$ cat config.mk
export PLATFORM = asap7
export DESIGN_NAME = if_id_queue
export DESIGN_NICKNAME = d
export VERILOG_FILES = /design/src/rtl/if_id_queue_pkg.sv /design/src/rtl/if_id_queue_entry_ram.sv /design/src/rtl/if_id_queue.sv
export SDC_FILE = /design/constraint.sdc
export NUM_CORES = 1
export LEC_CHECK = 0
export ABC_AREA = 0
export BUFFER_PORTS_ARGS = -buffer_cell BUFx2_ASAP7_75t_R
export CAP_MARGIN = 40
export CORE_UTILIZATION = 56
export CORNER = BC
export DETAILED_ROUTE_END_ITERATION = 16
export GPL_TIMING_DRIVEN = 0
export PLACE_DENSITY = 0.82
export SLEW_MARGIN = 20
export SYNTH_ARGS = -nofsm -noshare
export SYNTH_HDL_FRONTEND = slang
export SYNTH_SLANG_ARGS = --single-unit
$ cat constraint.sdc
# times in ps, capacitances in fF
create_clock -name Clk -period 223 [get_ports Clk]
set_clock_uncertainty 15 [all_clocks]
set_input_delay 33.45 -clock Clk [delete_from_list [all_inputs] [get_ports Clk]]
set_output_delay 33.45 -clock Clk [all_outputs]
set_load 10 [all_outputs]
$ cat src/rtl/if_id_queue_pkg.sv
// Shared pipeline constants for the fetch/decode boundary queue.
// Holds the NOP encoding and the default queue depth.
package if_id_queue_pkg;

  localparam int unsigned IFQ_DEPTH = 2;

  localparam logic [31:0] NOP = 32'h0000_0000;

  localparam int unsigned IFQ_ENTRY_W = 64;

endpackage

$ cat src/rtl/if_id_queue_entry_ram.sv
// Entry storage for the IF/ID queue: one sync write, one async read.
// Contents are qualified by the control pointers, so no reset here.
module ifid_entry_ram
  import if_id_queue_pkg::*;
#(
  parameter int DEPTH = IFQ_DEPTH,
  parameter int AW    = $clog2(DEPTH)
) (
  input  logic                   clk,
  input  logic                   we,
  input  logic [AW-1:0]          waddr,
  input  logic [IFQ_ENTRY_W-1:0] wdata,
  input  logic [AW-1:0]          raddr,
  output logic [IFQ_ENTRY_W-1:0] rdata
);

  logic [IFQ_ENTRY_W-1:0] mem_q [DEPTH];

  always_ff @(posedge clk) begin
    if (we) begin
      mem_q[waddr] <= wdata;
    end
  end

  assign rdata = mem_q[raddr];

endmodule

$ cat src/rtl/if_id_queue.sv
// IF/ID decoupling queue: fetch pushes on hit, decode pops on ready,
// a taken branch flushes everything; also counts miss cycles.
module if_id_queue
  import if_id_queue_pkg::*;
#(
  parameter int DEPTH = IFQ_DEPTH
) (
  input  logic        Clk,
  input  logic        Rst,
  input  logic [31:0] inst,
  input  logic [31:0] pcPlusFour,
  input  logic        hit,
  input  logic        PCSrc,
  input  logic        idReady,
  output logic [31:0] idInst,
  output logic [31:0] idPcPlusFour,
  output logic        idValid,
  output logic        fetchStall,
  output logic [15:0] missCount
);

  localparam int PW = $clog2(DEPTH);
  localparam int OW = PW + 1;

  logic [PW-1:0] rd_ptr_q, rd_ptr_d;
  logic [PW-1:0] wr_ptr_q, wr_ptr_d;
  logic [OW-1:0] occ_q, occ_d;
  logic          full_q, full_d;
  logic [15:0]   miss_q, miss_d;

  logic          push;
  logic          pop;
  logic          valid;
  logic [63:0]   rdata;

  assign valid = (occ_q != '0);

  always_comb begin
    rd_ptr_d = rd_ptr_q;
    wr_ptr_d = wr_ptr_q;
    occ_d    = occ_q;
    miss_d   = miss_q;
    push     = hit && !full_q && !PCSrc;
    pop      = valid && idReady && !PCSrc;

    if (!hit && (miss_q != 16'hFFFF)) begin
      miss_d = miss_q + 16'd1;
    end

    if (PCSrc) begin
      rd_ptr_d = '0;
      wr_ptr_d = '0;
      occ_d    = '0;
    end else begin
      if (push) begin
        wr_ptr_d = wr_ptr_q + PW'(1);
      end
      if (pop) begin
        rd_ptr_d = rd_ptr_q + PW'(1);
      end
      if (push && !pop) begin
        occ_d = occ_q + OW'(1);
      end else if (pop && !push) begin
        occ_d = occ_q - OW'(1);
      end
    end

    // Registered so fetch never sees a path from idReady or hit.
    full_d = (occ_d == OW'(DEPTH));
  end

  always_ff @(posedge Clk) begin
    if (Rst) begin
      rd_ptr_q <= '0;
      wr_ptr_q <= '0;
      occ_q    <= '0;
      full_q   <= 1'b0;
      miss_q   <= '0;
    end else begin
      rd_ptr_q <= rd_ptr_d;
      wr_ptr_q <= wr_ptr_d;
      occ_q    <= occ_d;
      full_q   <= full_d;
      miss_q   <= miss_d;
    end
  end

  ifid_entry_ram #(
    .DEPTH (DEPTH)
  ) u_ram (
    .clk   (Clk),
    .we    (push),
    .waddr (wr_ptr_q),
    .wdata ({pcPlusFour, inst}),
    .raddr (rd_ptr_q),
    .rdata (rdata)
  );

  assign idValid      = valid;
  assign idInst       = valid ? rdata[31:0]  : NOP;
  assign idPcPlusFour = valid ? rdata[63:32] : 32'h0;
  assign fetchStall   = full_q;
  assign missCount    = miss_q;

endmodule

---- Word level (Yosys, flattened, before mapping) ----
Memory sizes are Yosys's and may differ from the RTL's. A register that Yosys moved wholly into a read port is not among the register bits.
Index checks and enable logic that the tools add are counted.
word-level totals
  memories kept ........................... 1
  logic and storage cells ................. 36
  RAM bits ................................ 128
  register bits ........................... 21
  output and inout port bits .............. 82
  input port bits ......................... 69
memories
  memory       depth  bits a word  read ports  clocked after Yosys merged registers in  write ports  RTL line                     source
  u_ram.mem_q  2      64           1           1                                        1            if_id_queue_entry_ram.sv:17  logic [IFQ_ENTRY_W-1:0] mem_q [DEPTH];
operators by class
  reduce and logical (&&, ||, !) cells .... 14
  eq/ne operators ......................... 2
  muxes and demuxes ....................... 9
  add/subtract/negate cells ............... 5
operators with widths
  cell                                              number
  two-way mux 32 bit                                2
  adder 16 x 1 -> 16 bit, second input constant     1
  inequality test 16 bit, second input constant     1
  logical AND 1 bit                                 7
  two-way mux 2 bit                                 3
  logical NOT 1 bit                                 5
  two-way mux 1 bit                                 4
  adder 1 bit, second input constant                2
  adder 2 x 1 -> 2 bit, second input constant       1
  == test 2 bit, second input constant              1
  nonzero test 2 bit                                1
  OR reduction 2 bit                                1
  subtractor 2 x 1 -> 2 bit, second input constant  1

---- Depth between registers and ports, before layout ----
Gate-level depths: netlist (run 1).
  depth in word-level cells ............... 9
  depth in mapped cells ................... 6
  mapped depth without buffers ............ 5

---- By module ----
From an unflattened synthesis (run 1), not the netlist that was laid out.
second synthesis, totals
  cells, all modules ...................... 830
  area, all modules ....................... 104.057 um^2
by module, submodules not included
  module          sequential area each (um^2)  cells an instance  times used  area each (um^2)
  ifid_entry_ram  37.325                       627                1           81.473
  if_id_queue     6.124                        203                1           22.584

---- Least setup slack after synthesis (run 1) ----
Ideal clock, no wire load.
  path type ............................... flip-flop to flip-flop
  from .................................... reg miss_q[5], in the netlist missCount[5]
  to ...................................... reg miss_q[7], in the netlist missCount[7]
  buffers on the path ..................... 0
  cell stages (with the launch flop) ...... 6
  slack ................................... 15.8 ps
  library setup time ...................... 15.2 ps
  clock period less this slack ............ 207.2 ps
  data required time ...................... 192.8 ps
  arrival time ............................ 177.0 ps
  cells stage by stage .................... DFFHQNx1 -> OR4x1 -> OR5x2 -> NOR2x1 -> OR3x2 -> AND3x2
on the way
  cells in the longest elaborated chain, start to end .. 2
  elaborated cells on any way between the ends .. 3
  classes of those cells .................. add/sub (1); eq/ne (1); reduce/logical (1)
RTL lines
  what                                                                            RTL line           source
  start: declaration                                                              if_id_queue.sv:29  logic [15:0] miss_q, miss_d;
  start signal: assignment                                                        if_id_queue.sv:84  miss_q <= miss_d;
  parallel branches: the longest is 2 deep, another holds adder 16 x 1 -> 16 bit  n/a
Parallel ways; which one is timed is not known.
A chain may end at the register's enable or synchronous reset.

---- Worst setup path in the final report (run 1) ----
  from .................................... reg occ_q[0]
  to ...................................... out idPcPlusFour[4]
on the way
  cells in the longest elaborated chain, start to end .. 2
RTL lines
  what                      RTL line            source
  start: declaration        if_id_queue.sv:27   logic [OW-1:0] occ_q, occ_d;
  start signal: assignment  if_id_queue.sv:76   occ_q <= '0;
  start signal: assignment  if_id_queue.sv:82   occ_q <= occ_d;
  nonzero test 2 bit        if_id_queue.sv:36   assign valid = (occ_q != '0);
  two-way mux 32 bit        if_id_queue.sv:101  assign idPcPlusFour = valid ? rdata[63:32] : 32'h0;
  end: declaration          if_id_queue.sv:16   output logic [31:0] idPcPlusFour,
Every way passes these cells.

==> results of run 1 <==
==> synth_stat cells <==
master | instances | area, um^2
XNOR2x1 | 3 | 0.525
INVx1 | 86 | 3.76
DFFHQNx1 | 150 | 43.7
XOR2x2 | 1 | 0.160
OR4x1 | 4 | 0.408
OR4x2 | 1 | 0.117
AND2x4 | 3 | 0.437
OAI21x1 | 2 | 0.233
BUFx6f | 1 | 0.146
OR3x2 | 2 | 0.204
NAND2x1 | 73 | 6.39
NOR3x1 | 2 | 0.321
OR5x1 | 1 | 0.117
BUFx2 | 52 | 3.79
AO21x2 | 1 | 0.102
OR5x2 | 1 | 0.131
AND2x2 | 3 | 0.262
AND4x1 | 3 | 0.306
OR2x2 | 5 | 0.437
AND3x1 | 4 | 0.350
AND3x2 | 3 | 0.306
XNOR2x2 | 2 | 0.321
AND4x2 | 1 | 0.117
OA21x2 | 6 | 0.612
NOR2x1 | 135 | 11.8
AOI211x1 | 2 | 0.350
OA211x2 | 67 | 7.81
OR3x1 | 4 | 0.350
AOI21x1 | 2 | 0.233
AO21x1 | 131 | 11.5
OR3x4 | 1 | 0.131
==> cell type report <==
cell class	instances	area, um^2	area share
sequential	150	43.8	0.313
clock buffer	29	5.26	0.0377
buffer	53	5.07	0.0363
clock inverter	3	0.277	0.00198
inverter	86	3.76	0.0269
timing repair buffer	420	34.7	0.248
multi-input combinational	463	44.1	0.315
tap	96	2.80	0.0200
==> metrics by stage <==
stage                      util  setup TNS, ps  total power [W]  hold slack (ps)  worst slack (ps)
after floorplan               -              0          0.00207             22.0              15.8
after global placement    0.646          -46.8          0.00216             27.3             -2.40
after detailed placement  0.646          -93.2          0.00217             27.4             -4.06
after CTS                 0.799          -1700          0.00336            -28.6             -31.0
after global routing      0.828          -2175          0.00351            0.156             -37.5
final                     0.828          -1710          0.00343             2.42             -30.2
==> worst min-delay path, stage by stage <==
cell	delay, ps
BUFx2	11
BUFx2	16
AND3x1	13
OA21x2	16
==> registers in the layout (all words and copies together), names as in the netlist, named ones only <==
register and cells:
fetchStall 1, missCount 16, occ_q 2, rd_ptr_q 1
u_ram.mem_q 128, wr_ptr_q 1
==> cell families (layout without fill, tap and decap cells) <==
| logic type | Yosys count | after routing | share of synthesized area |
|---|---|---|---|
| XOR/XNOR | 6 | 6 | 0.0105 |
| AO/OA/AOI/OAI | 211 | 211 | 0.218 |
| buffers and inverters | 139 | 591 | 0.0807 |
| flip-flops | 150 | 150 | 0.458 |
| AND/OR/NAND/NOR | 246 | 246 | 0.233 |
==> worst paths after layout <==
check / endpoint / slack, ps / cells past startpoint
setup / recovery: idPcPlusFour[4] / -30 / 5
hold / removal: rd_ptr_q$_SDFFE_PP0P_ / 2 / 4
setup reg to reg: missCount[7]$_SDFFE_PP0P_ / 8 / 5
hold reg to reg: missCount[14]$_SDFFE_PP0P_ / 29 / 1
==> power groups by stage <==
stage	Combinational [W]	Clock, W	Sequential, W
after global routing	0.000912	0.00108	0.00152
after detailed placement	0.000635	0	0.00153
after CTS	0.000815	0.00105	0.00150
after floorplan	0.000546	0	0.00152
after global placement	0.000629	0	0.00153
final	0.000879	0.00105	0.00151
==> layer usage <==
metal	vias up	part of all wire
M1	3323	-
M2	4451	0.35
M3	511	0.52
M4	118	0.087
M5	0	0.037
M6	0	0
M7	-	0
==> what timing repair did <==
item,CTS,global route
setup buffers,4,0
gates resized for setup,197,16
endpoints found under the hold margin,140,42
pin swaps,1,1
hold buffers,208,58
cloned,1,2
setup endpoints to repair,65,65
==> out/metrics.yaml, run 1 <==
status: "finished with violations"
failed_checks: "setup timing"
dr_wl_m4_um: 215
cp-startpoint: "occ_q[0]$_SDFF_PP0_"
p_clk_frac: 0.305
ioPinCount: 151
mappedNetlistArea_um2: 95.4
regToRegStartpoint: "missCount[5]$_SDFFE_PP0P_"
drc: 0
antennaDiodeCount: 0
yosys_warnings: 1
cts_made_buffers: 17
gr-usage-m2: 0.264
dp_cells: 995
stdcell_area_um2: 140
cpMaxStageDelayCell: "DFFHQNx2"
grt_pass1_wl_um: 3720
fp.dieW_um: 15.1
max_cap_viol_count: 0
grt_pass1_vias: 8028
ys_ff_latch: 150
final_cell_mix: "388 x BUFx2, 148 x DFFHQNx1, 135 x NOR2x1"
critPathCaptureType: "output port"
rsz0062_at_grt: "yes"
pwr-share-comb: 0.256
wl_m2_um: 861
final.period_utilization: 1.14
place.port_buffers: 147
layout_commonest_cell: "BUFx2"
nFillCells: 655
crit_chain: "NAND2x2 -> BUFx6f -> BUFx12f -> OA211x2 -> BUFx6f"
cts.path.max_buffers: 2
power_density_nw_per_um2: 24600
rows: 48
leakage_nw: 92.0
postRouteAntennaNets: 0
area_growth_pct: 46.4
p_switching_w: 0.000937
dr.pass1.iters: 4
wl_per_cell_um: 1.89
cp_common_cell: "BUFx6f"
worstPathArrival_ps: 205
worstSetupPathType: "reg -> out"
p_sw_frac: 0.273
path_delay_family: "buffers and inverters"
clkTransAtPathRegs_ps: 12
nets: 1260
intPower_w: 0.00250
cts_max_level: 4
slew_headroom: 0.855
hold_class: "in -> reg"
cp-start-kind: "register"
worst_pin_slew_ps: 46.3
use_m4: 0.0386
crit_buf_inv: 3
grt_max_degree: 17
syn_avg_cell_area_um2: 0.127
slowest_delay_ps: 46
syn_nets: 821
hold_viol_final: 0
ir_worst_vdd_mv: 10.3
required_ps: 175
pwr-share-seq: 0.439
core_um2: 169
synth_cells: 752
fin_ws_ps: -30.2
clk_latency_ps: 61
routed-wl-m3_um: 1290
ctsRootBufferMaster: "BUFx4"
fmax_ghz: 3.95
die_area_um2: 227
track_usage: 0.126
grt_use_m3: 0.272
yosysUniqueCellTypes: 31
worstHoldStart: "idReady"
numClockSinks: 150
drt_iter0_drc: 220
start_util: 0.566
die_h_um: 15.1
report.final.slew_viol_count: 0
fin_cells: 1300
dp_hpwl_um: 1340
wl_um: 2460
gp_congestion: 0.566
ys_seq_area_frac: 0.458
grt.busiest_layer: "M3"
finalSetupViolCount: 65
period_needed_ps: 253
grt_overflow: 0
vias_per_cell: 6.46
tritoncts: "built"
place_area_um2: 109
vias: 8403
cp_max_fo: 10
drive_above_1_share: 0.502
Note: power is estimated with default switching activity, not from simulation.
==> run 2: changes to the inputs <==
CORE_UTILIZATION = 57   (was 56)
CTS_BUF_LIST = BUFx8_ASAP7_75t_R   (was unset)
PLACE_DENSITY = 0.83   (was 0.82)
==> run 2 against run 1 <==
  * The flow still finishes with violations (setup timing)
  * Critical path type unchanged
  * Die area fell by 1.5%
  * Setup slack gained 15 ps
  * Utilization shrank 4.5 points
  * Total power decreased by 12%
  * Register-to-register slack worse by 4 ps
  * Sequential share of layout area grew 2.8 points
  * Sequential power is essentially flat
  * Clock power down 24%
==> out/metrics.yaml, run 2 (same netlist as run 1, synthesis figures left out) <==
fin_cells: 1168
cts.path.max_buffers: 2
slew_headroom: 0.850
postRouteAntennaNets: 0
antennaDiodeCount: 0
gp_congestion: 0.553
failed_checks: "setup timing"
die_area_um2: 223
worst_pin_slew_ps: 47.9
status: "finished with violations"
area_growth_pct: 34.4
final_cell_mix: "257 x BUFx2, 148 x DFFHQNx1, 135 x NOR2x1"
hold_viol_final: 0
cp_common_cell: "BUFx6f"
cpMaxStageDelayCell: "DFFHQNx1"
grt_overflow: 0
finalSetupViolCount: 62
wl_per_cell_um: 1.82
critPathCaptureType: "output port"
hold_class: "in -> reg"
rows: 47
ioPinCount: 151
whs_path_depth: 4
start_util: 0.583
clkTransAtPathRegs_ps: 13
clk_latency_ps: 48
r2r_setup_slack_ps: 5
cp-start-kind: "register"
dr.pass1.iters: 4
ir_worst_vdd_mv: 8.02
rr_endpoint: "missCount[8]$_SDFFE_PP0P_"
power_density_nw_per_um2: 23600
power.total_w: 0.00303
largest_register: "u_ram.mem_q"
place.port_buffers: 147
numClockSinks: 150
grt_max_degree: 17
cts_max_level: 4
worstSetupPathType: "reg -> out"
cp_max_fo: 10
place_area_um2: 109
fmax_ghz: 4.20
track_usage: 0.117
path_depth: 5
drt_iter0_drc: 160
worstHoldStart: "Rst"
largest_register_ffs: 128
whs_endpoint: "missCount[9]$_SDFFE_PP0P_"
drc: 0
vias_per_cell: 6.49
pre_cts_ws_ps: -2.99
drive_above_1_share: 0.441
vias: 7577
ctsRootBufferMaster: "BUFx8"
slowest_delay_ps: 42
final.period_utilization: 1.07
nets: 1131
fp.dieW_um: 14.9
core_um2: 164
rsz0062_at_grt: "yes"
tritoncts: "built"
fin_ws_ps: -15.1
layout_commonest_cell: "BUFx2"
cts_made_buffers: 17
path_delay_family: "buffers and inverters"
dp_hpwl_um: 1350
die_h_um: 14.9
regToRegStartpoint: "missCount[3]$_SDFFE_PP0P_"
leakage_nw: 84.0
report.final.slew_viol_count: 0
grt_pass1_vias: 7376
crit_buf_inv: 3
worstPathArrival_ps: 190
stdcell_area_um2: 128
required_ps: 175
grt_pass1_wl_um: 3390
reg2reg_depth: 6
dp_cells: 993
period_needed_ps: 238
max_cap_viol_count: 0
crit_chain: "BUFx6f -> BUFx6f -> NAND2x1 -> OA211x2 -> BUFx4f"
wl_um: 2120
## run 2: worst max path at each step
| stage | slack [ps] | to |
|---|---|---|
| 2_1_floorplan | 16 | missCount[7]$_SDFFE_PP0P_ |
| 3_3_place_gp | -4 | idPcPlusFour[3] |
| 3_5_place_dp | -3 | idPcPlusFour[21] |
| 4_1_cts | -17 | idPcPlusFour[3] |
| 5_1_grt | -23 | idPcPlusFour[11] |
| 6_report | -15 | idInst[7] |
## run 2: metal layers
layer,share of wire,vias to the layer above,wire [um],track usage
M7,0,-,0,0
M6,0,0,0,0
M5,0.050,0,106,0.0475
M4,0.095,110,201,0.0370
M3,0.49,495,1030,0.233
M2,0.37,3908,783,0.252
M1,-,3064,-,-
## run 2: layout make-up
cell class,instances,area [um^2]
Clock inverter,13,1.02
Inverter,86,3.76
Multi-Input combinational cell,463,44.1
Clock buffer,18,3.15
Fill cell,739,35.5
Sequential cell,150,43.8
Timing Repair Buffer,291,25.0
Buffer,53,4.80
Tap cell,94,2.74
## run 2: timing repair
item	in CTS	in global routing
resized for setup	196	6
cloned	3	1
endpoints found under the hold margin	137	0
hold buffers	137	0
setup endpoints to repair	65	65
setup buffers	3	0
pin swaps	1	2
## run 2: worst min-delay path, cell delays in order
cell and delay (ps):
BUFx2 10, BUFx2 19, OR3x1 13, INVx1 5
## run 2: where the power goes
group | leakage, nW | switching [W] | internal [W] | total (W)
Clock | 3.46 | 0.000399 | 0.000394 | 0.000793
Combinational | 57.1 | 0.000332 | 0.000402 | 0.000734
Sequential | 23.4 | 0.000157 | 0.00134 | 0.00150
## run 2: metrics by stage
stage                util  hold slack (ps)  setup TNS, ps
global route        0.783             5.32          -1285
finish              0.783             6.70           -781
CTS                 0.782             4.39           -841
detailed placement  0.665             28.0          -58.2
floorplan               -             22.0              0
global placement    0.665             27.7          -85.3
==> run 3: changes to the inputs <==
SKIP_LAST_GASP = 1   (was unset)
==> run 3 against run 2 <==
  * The run still ends with setup timing unresolved
  * Largest power group unchanged
  * Combinational power fell by 0.7%
  * Critical endpoint is now idPcPlusFour[29]
  * First-iteration DRC count rose by 1.9%
  * Total power fell by 0.12%
  * Largest cell class unchanged
  * Maximum frequency fell by 1.1%
  * Via count rose by 0.51%
  * Critical path depth did not move
  * Clock power barely moved
==> out/metrics.yaml, run 3 (same netlist as run 1, synthesis figures left out) <==
nets: 1131
intPower_w: 0.00214
pwr-share-seq: 0.497
crit_end: "idPcPlusFour[29]"
worstSetupPathType: "reg -> out"
final_cell_mix: "258 x BUFx2, 148 x DFFHQNx1, 135 x NOR2x1"
ctsRootBufferMaster: "BUFx8"
drt_iter0_drc: 163
place_area_um2: 109
vias_per_cell: 6.52
fmax_ghz: 4.15
finalSetupViolCount: 64
r2r_setup_slack_ps: 4
postRouteAntennaNets: 0
report.final.slew_viol_count: 0
cts.path.max_buffers: 2
ioPinCount: 151
grt_pass1_wl_um: 3380
die_area_um2: 223
fin_cells: 1168
stdcell_area_um2: 127
final_util: 0.778
ir_worst_vdd_mv: 8.03
leakage_nw: 83.0
nFillCells: 756
p_sw_frac: 0.293
cts_made_buffers: 17
p_clk_frac: 0.262
clk_latency_ps: 48
dp_cells: 993
vias: 7616
core_um2: 164
tritoncts: "built"
area_growth_pct: 33.6
fin_ws_ps: -17.8
grt_max_degree: 17
wl_per_cell_um: 1.81
cp-start-kind: "register"
p_switching_w: 0.000887
multi_input_area_um2: 44.1
rsz0062_at_grt: "yes"
max_cap_viol_count: 0
required_ps: 175
worst_pin_slew_ps: 47.9
failed_checks: "setup timing"
drc: 0
rr_endpoint: "missCount[8]$_SDFFE_PP0P_"
dr.pass1.iters: 4
pre_cts_ws_ps: -2.99
track_usage: 0.116
cp_max_fo: 10
grt_overflow: 0
critPathCaptureType: "output port"
clkTransAtPathRegs_ps: 13
grt_pass1_vias: 7294
antennaDiodeCount: 0
final.period_utilization: 1.08
hold_viol_final: 0
slew_headroom: 0.850
start_util: 0.583
layout_commonest_cell: "BUFx2"
die_h_um: 14.9
regToRegStartpoint: "missCount[3]$_SDFFE_PP0P_"
numClockSinks: 150
hold_class: "in -> reg"
cts_max_level: 4
seqCellArea_um2: 43.8
largest_register: "u_ram.mem_q"
period_needed_ps: 241
gp_congestion: 0.553
wl_um: 2120
fp.dieW_um: 14.9
dp_hpwl_um: 1350
fin_tns_setup_ps: -899
drive_above_1_share: 0.441
worstPathArrival_ps: 192
place.port_buffers: 147
status: "finished with violations"
reg2reg_depth: 6
rows: 47
power_density_nw_per_um2: 23700
largest_register_ffs: 128
pwr-share-comb: 0.241
run 3: metrics by stage:
| stage | total power (W) | hold slack [ps] |
|---|---|---|
| after floorplan | 0.00207 | 22.0 |
| after global placement | 0.00216 | 27.7 |
| after detailed placement | 0.00217 | 28.0 |
| after CTS | 0.00302 | 4.39 |
| after global routing | 0.00310 | 5.12 |
| final | 0.00302 | 7.60 |
run 3: area by class of cell:
class	count	share of cell area
Multi-Input combinational cell	463	0.346
Sequential cell	150	0.343
Timing Repair Buffer	291	0.190
Buffer	53	0.0373
Inverter	86	0.0295
Clock buffer	18	0.0247
Tap cell	94	0.0215
Clock inverter	13	0.00801
run 3: repair_timing:
action                                  4_1_cts  5_1_grt
resized for setup                           168        6
endpoints found under the setup margin       65       65
pin swaps                                     1        1
cloned                                        3        1
hold buffers                                137        0
setup buffers                                 3        0
hold endpoints to repair                    137        0
run 3: power by group through the flow:
stage               clock [W]  sequential [W]  combinational [W]
floorplan                   0         0.00152           0.000546
global placement            0         0.00153           0.000630
detailed placement          0         0.00153           0.000635
CTS                  0.000798         0.00150           0.000718
finish               0.000793         0.00150           0.000729
global route         0.000825         0.00151           0.000761
run 3: worst min path at each step:
stage                          startpoint                            to  cells after the start
2_1_floorplan              pcPlusFour[10]  u_ram.mem_q[0][42]$_DFFE_PP_                      1
3_3_place_gp   missCount[15]$_SDFFE_PP0P_    missCount[14]$_SDFFE_PP0P_                      1
3_5_place_dp   missCount[15]$_SDFFE_PP0P_    missCount[14]$_SDFFE_PP0P_                      1
4_1_cts                               Rst     missCount[9]$_SDFFE_PP0P_                      4
5_1_grt                    pcPlusFour[21]  u_ram.mem_q[0][53]$_DFFE_PP_                      4
6_report                              Rst     missCount[9]$_SDFFE_PP0P_                      4
run 3: worst max-delay path, stage by stage (launching register included):
cell and delay [ps]:
DFFHQNx1 42, BUFx6f 20, BUFx4f 21, NAND2x1 7, OA211x2 28, BUFx3 21
run 3: per-layer routing:
metal	part of all wire	up-vias	wire length [um]	track usage
M1	-	3064	-	-
M7	0	-	0	0
M3	0.50	451	1050	0.233
M2	0.38	3994	795	0.253
M6	0	0	0	0
M4	0.082	107	174	0.0358
M5	0.046	0	97	0.0457
